--- config.mk ---
export PLATFORM = ihp-sg13g2
export DESIGN_NAME = dbg_trace_fifo_flat
export DESIGN_NICKNAME = d
export VERILOG_FILES = /design/src/rtl/dbg_pkg.sv /design/src/rtl/dbg_trace_fifo_if.sv /design/src/rtl/trace_ram2w.sv /design/src/rtl/dbg_trace_fifo.sv /design/src/flat_wrapper.sv
export SDC_FILE = /design/constraint.sdc
export NUM_CORES = 1
export LEC_CHECK = 0
export ABC_AREA = 1
export BUFFER_PORTS_ARGS = -buffer_cell sg13g2_buf_2
export CORE_AREA = 18 18 318 321
export CTS_CLUSTER_SIZE = 4
export DETAILED_ROUTE_END_ITERATION = 12
export DIE_AREA = 0 0 336 339
export PLACE_DENSITY = 0.89
export REMOVE_ABC_BUFFERS = 1
export SETUP_SLACK_MARGIN = 0.05
export SLEW_MARGIN = 5
export SYNTH_ARGS = -nofsm -noshare
export SYNTH_HDL_FRONTEND = slang
export SYNTH_SLANG_ARGS = --single-unit
export TNS_END_PERCENT = 1
--- constraint.sdc ---
create_clock -name clk -period 7.6 [get_ports clk]
set_input_delay 0.76 -clock clk [delete_from_list [all_inputs] [get_ports clk]]
set_output_delay 0.76 -clock clk [all_outputs]
set_load 0.005 [all_outputs]
--- src/rtl/dbg_pkg.sv ---
// Shared definitions for the debug trace buffer: record kinds, FSM encodings
// and the bit layout of a trace record {kind, pc, addr, data}.
package dbg_pkg;

  localparam logic [1:0] KIND_REG = 2'b01;
  localparam logic [1:0] KIND_RAM = 2'b10;

  typedef enum logic [1:0] {
    ST_IDLE    = 2'd0,
    ST_ARMED   = 2'd1,
    ST_CAPTURE = 2'd2,
    ST_DONE    = 2'd3
  } state_t;

  localparam int REC_DATA_LSB = 0;
  localparam int REC_DATA_W   = 16;
  localparam int REC_ADDR_LSB = 16;
  localparam int REC_ADDR_W   = 8;
  localparam int REC_PC_LSB   = 24;

  function automatic int rec_kind_lsb(input int pc_w);
    return REC_PC_LSB + pc_w;
  endfunction

  function automatic int rec_width(input int pc_w);
    return rec_kind_lsb(pc_w) + 2;
  endfunction

endpackage

--- src/rtl/dbg_trace_fifo_if.sv ---
// Read-side handshake of the trace buffer: the buffer is master, the
// draining host is slave.
interface dbg_trace_fifo_if #(
  parameter int REC_W = 34
);
  logic             out_valid;
  logic             out_ready;
  logic [REC_W-1:0] out_data;

  modport master (output out_valid, output out_data, input out_ready);
  modport slave  (input out_valid, input out_data, output out_ready);
endinterface

--- src/rtl/trace_ram2w.sv ---
// Trace storage: register array with two write ports on consecutive
// addresses (waddr, waddr+1) and one asynchronous read port.
module trace_ram2w #(
  parameter int DEPTH = 16,
  parameter int REC_W = 34,
  localparam int AW   = $clog2(DEPTH)
) (
  input  logic             clk,
  input  logic             we0,
  input  logic             we1,
  input  logic [AW-1:0]    waddr,
  input  logic [REC_W-1:0] wdata0,
  input  logic [REC_W-1:0] wdata1,
  input  logic [AW-1:0]    raddr,
  output logic [REC_W-1:0] rdata
);

  logic [REC_W-1:0] mem [DEPTH];
  logic [AW-1:0]    waddr1;

  assign waddr1 = waddr + AW'(1);

  // The two ports never target the same entry, so the priority is moot.
  for (genvar gi = 0; gi < DEPTH; gi++) begin : g_entry
    always_ff @(posedge clk) begin
      if (we0 && (waddr == AW'(gi))) begin
        mem[gi] <= wdata0;
      end else if (we1 && (waddr1 == AW'(gi))) begin
        mem[gi] <= wdata1;
      end
    end
  end

  assign rdata = mem[raddr];

endmodule

--- src/rtl/dbg_trace_fifo.sv ---
// Debug trace buffer: captures regfile and RAM write events tagged with the
// PC, under an arm/trigger/stop FSM, and drains them through valid/ready.
module dbg_trace_fifo
  import dbg_pkg::*;
#(
  parameter int DEPTH = 16,
  parameter int PC_W  = 8,
  parameter int REC_W = 2 + PC_W + 8 + 16,
  localparam int AW   = $clog2(DEPTH),
  localparam int LW   = AW + 1
) (
  input  logic                clk,
  input  logic                rst,
  input  logic                cfg_arm,
  input  logic                cfg_trig_en,
  input  logic [PC_W-1:0]     cfg_trig_pc,
  input  logic [7:0]          cfg_stop_len,
  input  logic [PC_W-1:0]     trc_pc,
  input  logic                trc_wr_rd,
  input  logic [3:0]          trc_addr_rd,
  input  logic [15:0]         trc_wdata_rd,
  input  logic                trc_ram_wr,
  input  logic [7:0]          trc_ram_waddr,
  input  logic [15:0]         trc_ram_wdata,
  dbg_trace_fifo_if.master    out_if,
  output logic [LW-1:0]       level,
  output logic [1:0]          state,
  output logic                overflow,
  output logic [7:0]          drop_cnt
);

  state_t          state_reg, state_next;
  logic            trig_en_reg;
  logic [PC_W-1:0] trig_pc_reg;
  logic [7:0]      stop_len_reg;
  logic [7:0]      cap_cnt_reg, cap_cnt_next;
  logic [AW-1:0]   wr_ptr_reg, rd_ptr_reg;
  logic [LW-1:0]   level_reg, level_next;
  logic            overflow_reg;
  logic [7:0]      drop_cnt_reg, drop_cnt_next;

  logic             pop, trig_hit, capture_en, want_reg, want_ram;
  logic             acc_reg, acc_ram, ovf_reg, ovf_ram, stop_hit;
  logic [LW-1:0]    free_slots;
  logic [7:0]       budget_left;
  logic [1:0]       space_avail, budget_avail, slots, ram_pos, n_push, n_ovf;
  logic [8:0]       cap_sum, drop_sum;
  logic [REC_W-1:0] rec_reg, rec_ram, rd_rec;

  assign out_if.out_valid = (level_reg != '0);
  assign out_if.out_data  = out_if.out_valid ? rd_rec : '0;
  assign pop              = out_if.out_valid & out_if.out_ready;

  // An arm pulse restarts the session, so that cycle captures nothing.
  assign trig_hit   = (state_reg == ST_ARMED) && (trc_pc == trig_pc_reg);
  assign capture_en = !cfg_arm && ((state_reg == ST_CAPTURE) || trig_hit);
  assign want_reg   = capture_en && trc_wr_rd;
  assign want_ram   = capture_en && trc_ram_wr;

  assign free_slots   = LW'(DEPTH) - level_reg + LW'(pop);
  assign space_avail  = (free_slots >= LW'(2)) ? 2'd2 : free_slots[1:0];
  assign budget_left  = stop_len_reg - cap_cnt_reg;
  assign budget_avail = ((stop_len_reg == 8'd0) || (budget_left >= 8'd2)) ? 2'd2 : budget_left[1:0];
  assign slots        = (space_avail < budget_avail) ? space_avail : budget_avail;

  // The RAM record sits behind the regfile record when both fire.
  assign ram_pos = want_reg ? 2'd2 : 2'd1;
  assign acc_reg = want_reg && (slots >= 2'd1);
  assign acc_ram = want_ram && (slots >= ram_pos);
  // Only a rejection that the stop budget would have allowed counts as overflow.
  assign ovf_reg = want_reg && (space_avail == 2'd0) && (budget_avail != 2'd0);
  assign ovf_ram = want_ram && (space_avail < ram_pos) && (budget_avail >= ram_pos);
  assign n_push  = {1'b0, acc_reg} + {1'b0, acc_ram};
  assign n_ovf   = {1'b0, ovf_reg} + {1'b0, ovf_ram};

  assign cap_sum  = {1'b0, cap_cnt_reg} + {7'd0, n_push};
  assign stop_hit = (stop_len_reg != 8'd0) && (cap_sum >= {1'b0, stop_len_reg});
  assign drop_sum = {1'b0, drop_cnt_reg} + {7'd0, n_ovf};

  assign rec_reg = {KIND_REG, trc_pc, 4'b0000, trc_addr_rd, trc_wdata_rd};
  assign rec_ram = {KIND_RAM, trc_pc, trc_ram_waddr, trc_ram_wdata};

  trace_ram2w #(
    .DEPTH (DEPTH),
    .REC_W (REC_W)
  ) u_ram (
    .clk    (clk),
    .we0    (acc_reg | acc_ram),
    .we1    (acc_reg & acc_ram),
    .waddr  (wr_ptr_reg),
    .wdata0 (acc_reg ? rec_reg : rec_ram),
    .wdata1 (rec_ram),
    .raddr  (rd_ptr_reg),
    .rdata  (rd_rec)
  );

  always_comb begin
    state_next = state_reg;
    if (cfg_arm) begin
      state_next = cfg_trig_en ? ST_ARMED : ST_CAPTURE;
    end else begin
      case (state_reg)
        ST_ARMED:   if (trig_hit) state_next = stop_hit ? ST_DONE : ST_CAPTURE;
        ST_CAPTURE: if (stop_hit) state_next = ST_DONE;
        default:    state_next = state_reg;
      endcase
    end
  end

  always_comb begin
    level_next    = level_reg + LW'(n_push) - LW'(pop);
    cap_cnt_next  = cap_sum[8] ? 8'hFF : cap_sum[7:0];
    drop_cnt_next = drop_sum[8] ? 8'hFF : drop_sum[7:0];
  end

  always_ff @(posedge clk) begin
    if (rst) begin
      state_reg <= ST_IDLE;
    end else begin
      state_reg <= state_next;
    end
  end

  always_ff @(posedge clk) begin
    if (rst) begin
      trig_en_reg  <= 1'b0;
      trig_pc_reg  <= '0;
      stop_len_reg <= 8'd0;
      cap_cnt_reg  <= 8'd0;
      wr_ptr_reg   <= '0;
      rd_ptr_reg   <= '0;
      level_reg    <= '0;
      overflow_reg <= 1'b0;
      drop_cnt_reg <= 8'd0;
    end else begin
      wr_ptr_reg <= wr_ptr_reg + AW'(n_push);
      rd_ptr_reg <= rd_ptr_reg + AW'(pop);
      level_reg  <= level_next;
      if (cfg_arm) begin
        trig_en_reg  <= cfg_trig_en;
        trig_pc_reg  <= cfg_trig_pc;
        stop_len_reg <= cfg_stop_len;
        cap_cnt_reg  <= 8'd0;
        overflow_reg <= 1'b0;
        drop_cnt_reg <= 8'd0;
      end else begin
        cap_cnt_reg  <= cap_cnt_next;
        drop_cnt_reg <= drop_cnt_next;
        if (n_ovf != 2'd0) overflow_reg <= 1'b1;
      end
    end
  end

  assign level    = level_reg;
  assign state    = state_reg;
  assign overflow = overflow_reg;
  assign drop_cnt = drop_cnt_reg;

endmodule

--- src/flat_wrapper.sv ---
// flat-port wrapper written by rule: the top's interface ports become plain ports
module dbg_trace_fifo_flat import dbg_pkg::*;
#(
  parameter int DEPTH = 16,
  parameter int PC_W  = 8,
  parameter int REC_W = 2 + PC_W + 8 + 16,
  localparam int AW   = $clog2(DEPTH),
  localparam int LW   = AW + 1
)
  (clk, rst, cfg_arm, cfg_trig_en, cfg_trig_pc, cfg_stop_len, trc_pc, trc_wr_rd, trc_addr_rd, trc_wdata_rd, trc_ram_wr, trc_ram_waddr, trc_ram_wdata, level, state, overflow, drop_cnt, out_if_out_valid, out_if_out_data, out_if_out_ready);
  dbg_trace_fifo_if #(.REC_W(REC_W)) out_if_i ();
  input  logic clk;
  input  logic rst;
  input  logic cfg_arm;
  input  logic cfg_trig_en;
  input  logic [PC_W-1:0] cfg_trig_pc;
  input  logic [7:0] cfg_stop_len;
  input  logic [PC_W-1:0] trc_pc;
  input  logic trc_wr_rd;
  input  logic [3:0] trc_addr_rd;
  input  logic [15:0] trc_wdata_rd;
  input  logic trc_ram_wr;
  input  logic [7:0] trc_ram_waddr;
  input  logic [15:0] trc_ram_wdata;
  output logic [LW-1:0] level;
  output logic [1:0] state;
  output logic overflow;
  output logic [7:0] drop_cnt;
  output wire logic [$bits(out_if_i.out_valid)-1:0] out_if_out_valid;
  output wire logic [$bits(out_if_i.out_data)-1:0] out_if_out_data;
  input wire logic [$bits(out_if_i.out_ready)-1:0] out_if_out_ready;
  assign out_if_out_valid = out_if_i.out_valid;
  assign out_if_out_data = out_if_i.out_data;
  assign out_if_i.out_ready = out_if_out_ready;
  dbg_trace_fifo #(.DEPTH(DEPTH), .PC_W(PC_W), .REC_W(REC_W)) u_core (.clk(clk), .rst(rst), .cfg_arm(cfg_arm), .cfg_trig_en(cfg_trig_en), .cfg_trig_pc(cfg_trig_pc), .cfg_stop_len(cfg_stop_len), .trc_pc(trc_pc), .trc_wr_rd(trc_wr_rd), .trc_addr_rd(trc_addr_rd), .trc_wdata_rd(trc_wdata_rd), .trc_ram_wr(trc_ram_wr), .trc_ram_waddr(trc_ram_waddr), .trc_ram_wdata(trc_ram_wdata), .out_if(out_if_i), .level(level), .state(state), .overflow(overflow), .drop_cnt(drop_cnt));
endmodule
==> impl_results.md, run 1 <==
* Crit path arrival time at 4.42 ns
* Pleak at 1640 nW
* Endpoint, Worst Hold: u_core.u_ram.mem[14][18]
* Hold Violations, Final at 0
* FP Rows at 79
* Post-cts sizing count at 0
* Worst r2r path cells at 19
* Reg2reg end: u_core.u_ram.mem[8][8]
* Total number of H-tree levels at 5
* Crit path max-delay family: simple AND/OR/NAND/NOR gates
* Max-fanout violation count at 1
* MaxCap Viol Count at 0
* Die Area at 114000 sq um
* CTS sink cnt at 592
* Final Skew at 0.0120 ns
* Count of final setup violators at 0
* Fin crit period at 4.15 ns
* Synth top area cells: dfrbpq_1 49%, o21ai_1 11%, a21oi_1 9.9%, nand2_1 6.6%, nor2_1 4.2%
* Routed via count at 37767
* Hold path depth at 2
* Detailed Place HPWL at 110 mm
* DRC Markers at 0
* Width of the die at 336 um
* Placed cell area at 65100 sq um
* Num ports at 126
* Final nets at 5307
* WL Metal2 at 74.0 mm
* CP max stage cell: nor2_1
* Cell area after synthesis at 59600 sq um
* Flip-flop count of the largest register after layout at 544
* VDD IR-drop max at 3.55 mV
* Max transition margin at 79.5%
* Reg2Reg Launch Point: u_core.state[1]
* Postcts setup bufs at 0
* Gr ovfl total at 0
* TNS Setup at 0 ns
* Tapcells at 0
* Buffers plus inverters on the worst setup path at 7
* Avg Inst Size Synth at 14.0 sq um
* Initial core utilization at 66.7%
* Reg with most FFs: u_core.u_ram.mem
* Hold crit path type: reg -> reg
* Core Box Area at 89400 sq um
* Top-count cell post-synth: o21ai_1
* Root Driver: buf_16
* Max Slew Vio Count at 0
* Post-route cell area at 74600 sq um
* Cells after Synth at 4269
* Clock Latency Late Sink at 0.41 ns
* CP startpoint kind: primary input
* Failing checks: max-fanout violations
* Power Density at 149 nW/um^2
* FMAX at 241 MHz
* Vias/cell at 7.20
* Main flop type after synthesis: dfrbpq_1
* CP peak stage delay at 0.42 ns
* Slew @ Worst Pin at 0.514 ns
* Dpl ws at 3.45 ns
* Worst reg-to-reg setup slack at 3.72 ns
* RSZ-0062 raised after global routing: no
* Area leader, netlist: dfrbpq_1
* Num CTS Buffers at 197
* Initial antenna violation count at 0
* Area added between synthesis and finish at 25.1%
* Hold-fix buffer count after cts at 0
* CTS tree: done
* Drt first-iter violations at 4730
* Ys Warns at 1
* Yosys cell types at 31
* Area share of the largest cell type after synthesis at 48.6%
* Metal3 routed WL at 72.4 mm
* Clock-pin slew on the worst setup and hold paths at 0.02 ns
* Pre-antenna DRT Iters at 8
* Overall Power at 0.0111 W
* Largest net degree at the start of global routing at 17
* Clock buffer depth at 4
* Number of global-route vias before repair at 35062
* DIE HEIGHT at 339 um
* Setup slack after layout at 3.45 ns
* Routed Antenna Nets at 0
* Min-delay src: u_core.u_ram.mem[14][18]
* Worst Path Required at 7.87 ns
* Outcome: finished with violations
* Gr usage total at 20.5%
* Antenna cells at 0
* First-pass GRT wire length at 272 mm
* Final cycle utilization of the critical path at 54.6%
* CP max FO at 8
* Synthesis-stage register bit count at 592
* DR WL/cell at 35.1 um
* Post-synthesis sequential area ratio at 48.6%
* Share of layout cells above drive strength 1 at 7.25%
* Commonest cells in the netlist: 743 x o21ai_1, 651 x a21oi_1, 592 x dfrbpq_1
* GPL Wtd Cong at 0.522
* CP endpoint kind: flop
* Final wirelength at 184 mm
* Metal4 Wirelength at 34.9 mm
* Buffers on Ports at 125
* CP Class: in -> reg
* Ordered cell list for the critical path: buf_2 > inv_8 > nand2_2 > nand3_1 > nor3_1 > nand4_1 > nand2_1 > nand2_2 > nor2b_1 > nand2_1 > nor2b_1 > nand2_2 > inv_1 > buf_1 > nand2_1 > nor2_1 > nor2_1 > inv_1 > buf_1 > buf_1 > o21ai_1
## metrics by stage
stage / hold slack, ns / std cells / util, %
CTS: 0.288 / 5242 / 83.4
finish: 0.287 / 5242 / 83.4
global route: 0.303 / 5242 / 83.4
detailed placement: 0.281 / 5033 / 72.8
global placement: 0.277 / 5033 / 72.8
floorplan: 0.268 / 4443 / -
## metal layers
layer | global-route usage, % | vias to the layer above | part of all wire, %
Metal3 | 29.6 | 4591 | 39
Metal2 | 48.3 | 16916 | 40
Metal4 | 5.91 | 338 | 19
Metal1 | - | 15922 | -
Metal5 | 0.514 | - | 1.5
## final cells by class
type | count | area (sq um)
inverter | 451 | 2500
multi-input combinational | 2808 | 24800
timing repair buffer | 590 | 4510
fill | 2713 | 14900
tie | 592 | 4300
sequential | 592 | 29000
clock buffer | 209 | 9480
## cell families (layout without fill, tap and decap cells)
group	after synthesis	count (layout)	synth area share (%)
AO/OA/AOI/OAI	1494	1494	23.3
AND/OR/NAND/NOR	1250	1250	16.5
buffers and inverters	868	1250	9.78
flip-flops	592	592	48.6
multiplexers	43	43	1.31
XOR/XNOR	21	21	0.511
other	1	592	0.0122
## how the worst max path moves through the flow
stage | cells past startpoint | end | startpoint | slack, ns
floorplan | 6 | out_if_out_data[10] | u_core.rd_ptr_reg[2] | 0.24
global placement | 21 | u_core.u_ram.mem[8][18] | trc_pc[6] | 3.60
detailed placement | 21 | u_core.u_ram.mem[8][3] | trc_pc[0] | 3.45
CTS | 21 | u_core.u_ram.mem[8][8] | trc_pc[0] | 3.73
global route | 21 | u_core.u_ram.mem[8][12] | trc_pc[0] | 3.38
finish | 21 | u_core.u_ram.mem[8][8] | trc_pc[0] | 3.45
## layout by cell type (no fill, tap or decap), drive strengths merged
cell type | netlist | layout
o21ai | 743 | 743
nand2b | 5 | 5
xor2 | 5 | 5
nand4 | 8 | 8
inv | 451 | 451
buf | 417 | 799
nor2 | 359 | 359
nor3 | 20 | 20
nand3b | 8 | 8
a22oi | 37 | 37
xnor2 | 16 | 16
nand2 | 560 | 560
nor2b | 13 | 13
a21o | 49 | 49
mux2 | 43 | 43
nand3 | 250 | 250
and2 | 27 | 27
a221oi | 12 | 12
a21oi | 653 | 653
tiehi | 1 | 592
dfrbpq | 592 | 592
## tightest hold or removal path: stages, from the launching register on
cell	delay, ns
dfrbpq_1	0.17
nand2_1	0.04
o21ai_1	0.04
## power breakdown
group          total [W]  internal (W)  switching (W)
combinational    0.00119      0.000390       0.000803
sequential       0.00441       0.00434      0.0000767
clock            0.00547       0.00399        0.00149
total             0.0111       0.00871        0.00236
(Power assumes the default switching activity.)
==> run 2, diff against run 1 <==
- CORE_AREA: 18 18 318 321 -> 18 18 330 333
- DIE_AREA: 0 0 336 339 -> 0 0 348 351
- PLACE_DENSITY: 0.89 -> 0.83
- clock period: 7.6 -> 4.34 ns (I/O delays scaled with it)
==> impl_results.md, run 2 (synthesis results as in run 1) <==
* Worst reg-to-reg setup slack at 0.87 ns
* Final cycle utilization of the critical path at 80.0%
* CP max FO at 8
* Max transition margin at 73.5%
* Routed Antenna Nets at 0
* Crit path arrival time at 3.73 ns
* Flip-flop count of the largest register after layout at 544
* Worst r2r path cells at 20
* FMAX at 288 MHz
* Total number of H-tree levels at 5
* Pleak at 2020 nW
* Reg2reg end: u_core.u_ram.mem[13][19]
* Number of global-route vias before repair at 31682
* Slew @ Worst Pin at 0.664 ns
* Num ports at 126
* Core Box Area at 97700 sq um
* CP startpoint kind: flop
* WL Metal2 at 71.5 mm
* Initial antenna violation count at 0
* Largest net degree at the start of global routing at 17
* Vias/cell at 6.38
* Fin crit period at 3.47 ns
* Max-fanout violation count at 1
* Pre-antenna DRT Iters at 5
* DIE HEIGHT at 351 um
* VDD IR-drop max at 9.18 mV
* Count of final setup violators at 0
* CP endpoint kind: flop
* Routed via count at 33513
* Die Area at 122000 sq um
* Postcts setup bufs at 0
* Final wirelength at 155 mm
* Clock buffer depth at 4
* GPL Wtd Cong at 0.504
* Most frequent cells in the layout: 743 x o21ai_1, 651 x a21oi_1, 592 x dfrbpq_1, 592 x tiehi, 542 x nand2_1
* Hold Violations, Final at 0
* Hold crit path type: in -> reg
* DR WL/cell at 29.4 um
* CP Class: reg -> reg
* Gr usage total at 16.2%
* Width of the die at 348 um
* CP endpoint: u_core.u_ram.mem[13][19]
* Most common cell after layout, fill and taps aside: o21ai_1
* First-pass GRT wire length at 233 mm
* RSZ-0062 raised after global routing: no
* Final Skew at 0.0160 ns
* Hold-fix buffer count after cts at 0
* Metal3 routed WL at 68.5 mm
* Tapcells at 0
* Power Density at 256 nW/um^2
* Drt first-iter violations at 2758
* Worst setup path startpoint: u_core.trig_pc_reg[0]
* Metal4 Wirelength at 14.2 mm
* Reg with most FFs: u_core.u_ram.mem
* Worst Path Required at 4.60 ns
* DRC Markers at 0
* Initial core utilization at 61.0%
* Buffers on Ports at 125
* Max Slew Vio Count at 0
* FP Rows at 83
* Area added between synthesis and finish at 25.3%
* Post-cts sizing count at 0
* Antenna cells at 0
* Failing checks: max-fanout violations
* Final nets at 5321
* Gr ovfl total at 0
* CTS sink cnt at 592
* Share of layout cells above drive strength 1 at 7.34%
* Root Driver: buf_16
* Detailed Place HPWL at 109 mm
* MaxCap Viol Count at 0
* Clock Latency Late Sink at 0.41 ns
* Reg2Reg Launch Point: u_core.trig_pc_reg[0]
* Clock-pin slew on the worst setup and hold paths at 0.02 ns
* Num CTS Buffers at 197
* Overall Power at 0.0191 W
* TNS Setup at 0 ns
* CTS tree: done
* Outcome: finished with violations
-- run 2: cell count changes in the layout (fill, tap and decap cells not counted) --
cell / change
buf_2: +5
buf_1: +8
buf_4: +1
-- run 2: how the worst min path moves through the flow --
stage | startpoint | to | slack [ns] | depth (start not counted)
2_1_floorplan | u_core.u_ram.mem[6][12] | u_core.u_ram.mem[6][12] | 0.27 | 2
3_5_place_dp | u_core.u_ram.mem[6][2] | u_core.u_ram.mem[6][2] | 0.28 | 2
5_1_grt | cfg_trig_pc[4] | u_core.trig_pc_reg[4] | 0.13 | 3
4_1_cts | cfg_trig_pc[5] | u_core.trig_pc_reg[5] | 0.14 | 3
3_3_place_gp | u_core.u_ram.mem[15][10] | u_core.u_ram.mem[15][10] | 0.28 | 2
6_report | cfg_trig_pc[4] | u_core.trig_pc_reg[4] | 0.20 | 3
-- run 2: power by group --
group,internal [W],switching [W]
Clock,0.00698,0.00250
Sequential,0.00760,0.000124
Combinational,0.000683,0.00126
-- run 2: area by class of cell --
cell class / count / area (sq um)
tie cells: 592 / 4300
repair buffers: 604 / 4630
fillers: 3975 / 23000
multi-input cells: 2808 / 24800
inverters: 451 / 2500
clock buffers: 209 / 9480
flip-flops and latches: 592 / 29000
-- run 2: layer usage --
layer / global-route usage, % / share of wire [%] / up-vias
Metal1: - / - / 15947
Metal2: 38.8 / 46 / 15352
Metal3: 26.1 / 44 / 2154
Metal4: 1.20 / 9.2 / 60
Metal5: 0.131 / 0.39 / -
-- run 2: worst max-delay path: stages (launching register included) --
cell      delay (ns)
dfrbpq_1        0.22
nand2_2         0.06
nand3_1         0.09
nor3_1          0.12
nand4_1         0.27
nand2_1         0.14
nand2_2         0.10
nor2_2          0.10
inv_2           0.06
nor2_2          0.17
nand2_2         0.14
inv_1           0.16
buf_1           0.18
buf_1           0.17
nand2_1         0.23
nand2_1         0.23
inv_1           0.19
buf_1           0.21
buf_1           0.18
buf_1           0.17
o21ai_1         0.12
-- run 2: through the flow --
stage	hold slack, ns	std cells	setup WS, ns	instance area [sq um]	utilization [%]
5_1_grt	0.127	5256	0.554	74700	76.4
3_5_place_dp	0.281	5047	0.801	65200	66.7
6_report	0.204	5256	0.869	74700	76.4
2_1_floorplan	0.268	4443	-2.69	60600	-
4_1_cts	0.137	5256	0.908	74700	76.4
3_3_place_gp	0.277	5047	0.933	65200	66.7
==> run 3, diff against run 2 <==
- CORE_AREA: 18 18 330 333 -> 18 18 346 349
- DIE_AREA: 0 0 348 351 -> 0 0 364 367
- PLACE_DENSITY: 0.83 -> 0.79
- clock period: 4.34 -> 3.1 ns (I/O delays scaled with it)
==> impl_results.md, run 3 (synthesis results as in run 1) <==
* Flip-flop count of the largest register after layout at 544
* Final Skew at 0.0115 ns
* Max Slew Vio Count at 0
* Drt first-iter violations at 2432
* Hold path depth at 3
* Clock-pin slew on the worst setup and hold paths at 0.02 ns
* Hold crit path type: in -> reg
* Antenna cells at 0
* Outcome: finished with violations
* MaxCap Viol Count at 0
* DR WL/cell at 28.3 um
* Failing checks: max-fanout violations
* Buffers plus inverters on the worst setup path at 6
* Gr usage total at 14.4%
* Clock buffer depth at 4
* Count of final setup violators at 0
* Cell mode on critical path: buf_1
* Crit path arrival time at 2.53 ns
* FMAX at 352 MHz
* Clock Latency Late Sink at 0.40 ns
* Final nets at 5409
* Total number of H-tree levels at 5
* Most common cell after layout, fill and taps aside: o21ai_1
* First-pass GRT wire length at 225 mm
* Slew @ Worst Pin at 0.435 ns
* Setup slack after layout at 0.263 ns
* Largest net degree at the start of global routing at 17
* Final wirelength at 151 mm
* Crit path max-delay family: buffers and inverters
* CTS tree: done
* Area added between synthesis and finish at 27.1%
* CP max stage cell: dfrbpq_1
* CP endpoint kind: primary output
* Initial core utilization at 55.4%
* Final cycle utilization of the critical path at 91.5%
* Detailed Place HPWL at 110 mm
* Root Driver: buf_16
* Core Box Area at 108000 sq um
* CTS sink cnt at 592
* Final Hold Slack at 0.105 ns
* Share of layout cells above drive strength 1 at 8.44%
* Fin crit period at 2.84 ns
* Postcts setup bufs at 0
* Dpl ws at 0.110 ns
* Vias/cell at 6.23
* CP startpoint kind: flop
* Die Area at 134000 sq um
* Most frequent cells in the layout: 743 x o21ai_1, 651 x a21oi_1, 592 x dfrbpq_1, 592 x tiehi, 541 x nand2_1
* Initial antenna violation count at 1
* FP Rows at 87
* Power Density at 352 nW/um^2
* RSZ-0062 raised after global routing: yes
* VDD IR-drop max at 31.6 mV
* Fin cells at 5344
* Ordered cell list for the critical path: buf_1 > buf_1 > buf_1 > buf_1 > buf_1 > a21oi_1 > o21ai_1 > nand3_1 > and2_1 > a221oi_1 > buf_2
* Levels on crit path at 11
* Num ports at 126
* Pre-antenna DRT Iters at 7
* Overall Power at 0.0267 W
* Routed via count at 33283
* Tapcells at 0
* Worst Path Required at 2.79 ns
* Number of global-route vias before repair at 31094
* Routed Antenna Nets at 0
* Buffers on Ports at 125
* Reg with most FFs: u_core.u_ram.mem
* Hold Violations, Final at 0
* Gr ovfl total at 0
* CP max FO at 8
* Dpl cells at 5129
* GPL Wtd Cong at 0.494
* Worst r2r path cells at 24
* Pleak at 2560 nW
* CP Class: reg -> out
* DRC Markers at 0
* Max transition margin at 82.7%
* CP peak stage delay at 0.31 ns
* Width of the die at 364 um
* Max-fanout violation count at 1
* DIE HEIGHT at 367 um
* Num CTS Buffers at 197
-- run 3: changes by cell type in the layout (fill, tap and decap cells not counted), sizes merged --
cell and delta:
buf +82, dlygate4sd3 +6
-- run 3: through the flow --
stage | cell area, sq um | setup TNS, ns | util (%)
floorplan | 60600 | -488.97 | -
global placement | 66200 | 0 | 61.5
detailed placement | 66200 | 0 | 61.5
CTS | 75700 | 0 | 70.3
global route | 75800 | 0 | 70.4
finish | 75800 | 0 | 70.4
-- run 3: cell type report --
cell class | count | area [sq um]
inverters | 451 | 2500
tie cells | 592 | 4300
flip-flops and latches | 592 | 29000
multi-input cells | 2808 | 24800
clock buffers | 209 | 9480
repair buffers | 692 | 5710
fillers | 4866 | 31900
-- run 3: worst register-to-register path: cells and delay by family, from the launching register on --
kind	cells	stage delay [ns]
DFF	1	0.20
and+or+nand+nor	18	1.71
xor gates and xnor gates	1	0.13
AOI/OAI and AO/OA	4	0.43
buffers and inverters	1	0.16
-- run 3: path summary, 6_finish.rpt --
check | from | endpoint | slack, ns
max | u_core.rd_ptr_reg[0] | out_if_out_data[16] | 0.26
min | cfg_trig_pc[5] | u_core.trig_pc_reg[5] | 0.11
max reg2reg | u_core.trig_pc_reg[3] | u_core.state[0] | 0.36
min reg2reg | u_core.u_ram.mem[3][4] | u_core.u_ram.mem[3][4] | 0.29
-- run 3: what timing repair did --
item | CTS | global route
resized for setup | 0 | 1
hold buffers | 0 | 6
endpoints found under the hold margin | 0 | 6
endpoints found under the setup margin | 0 | 11
-- run 3: layer usage --
layer	share of wire, %	global-route usage [%]	routed length, um	vias to the layer above
Metal1	-	-	-	16155
Metal2	48	35.8	73200	15236
Metal3	43	22.2	64400	1845
Metal4	8.6	0.860	13000	47
Metal5	0.36	0.0867	542	-
-- run 3: report_power, final --
group / internal [W] / switching (W)
logic: 0.000979 / 0.00175
clock network: 0.00976 / 0.00340
registers: 0.0106 / 0.000161
total: 0.0214 / 0.00532
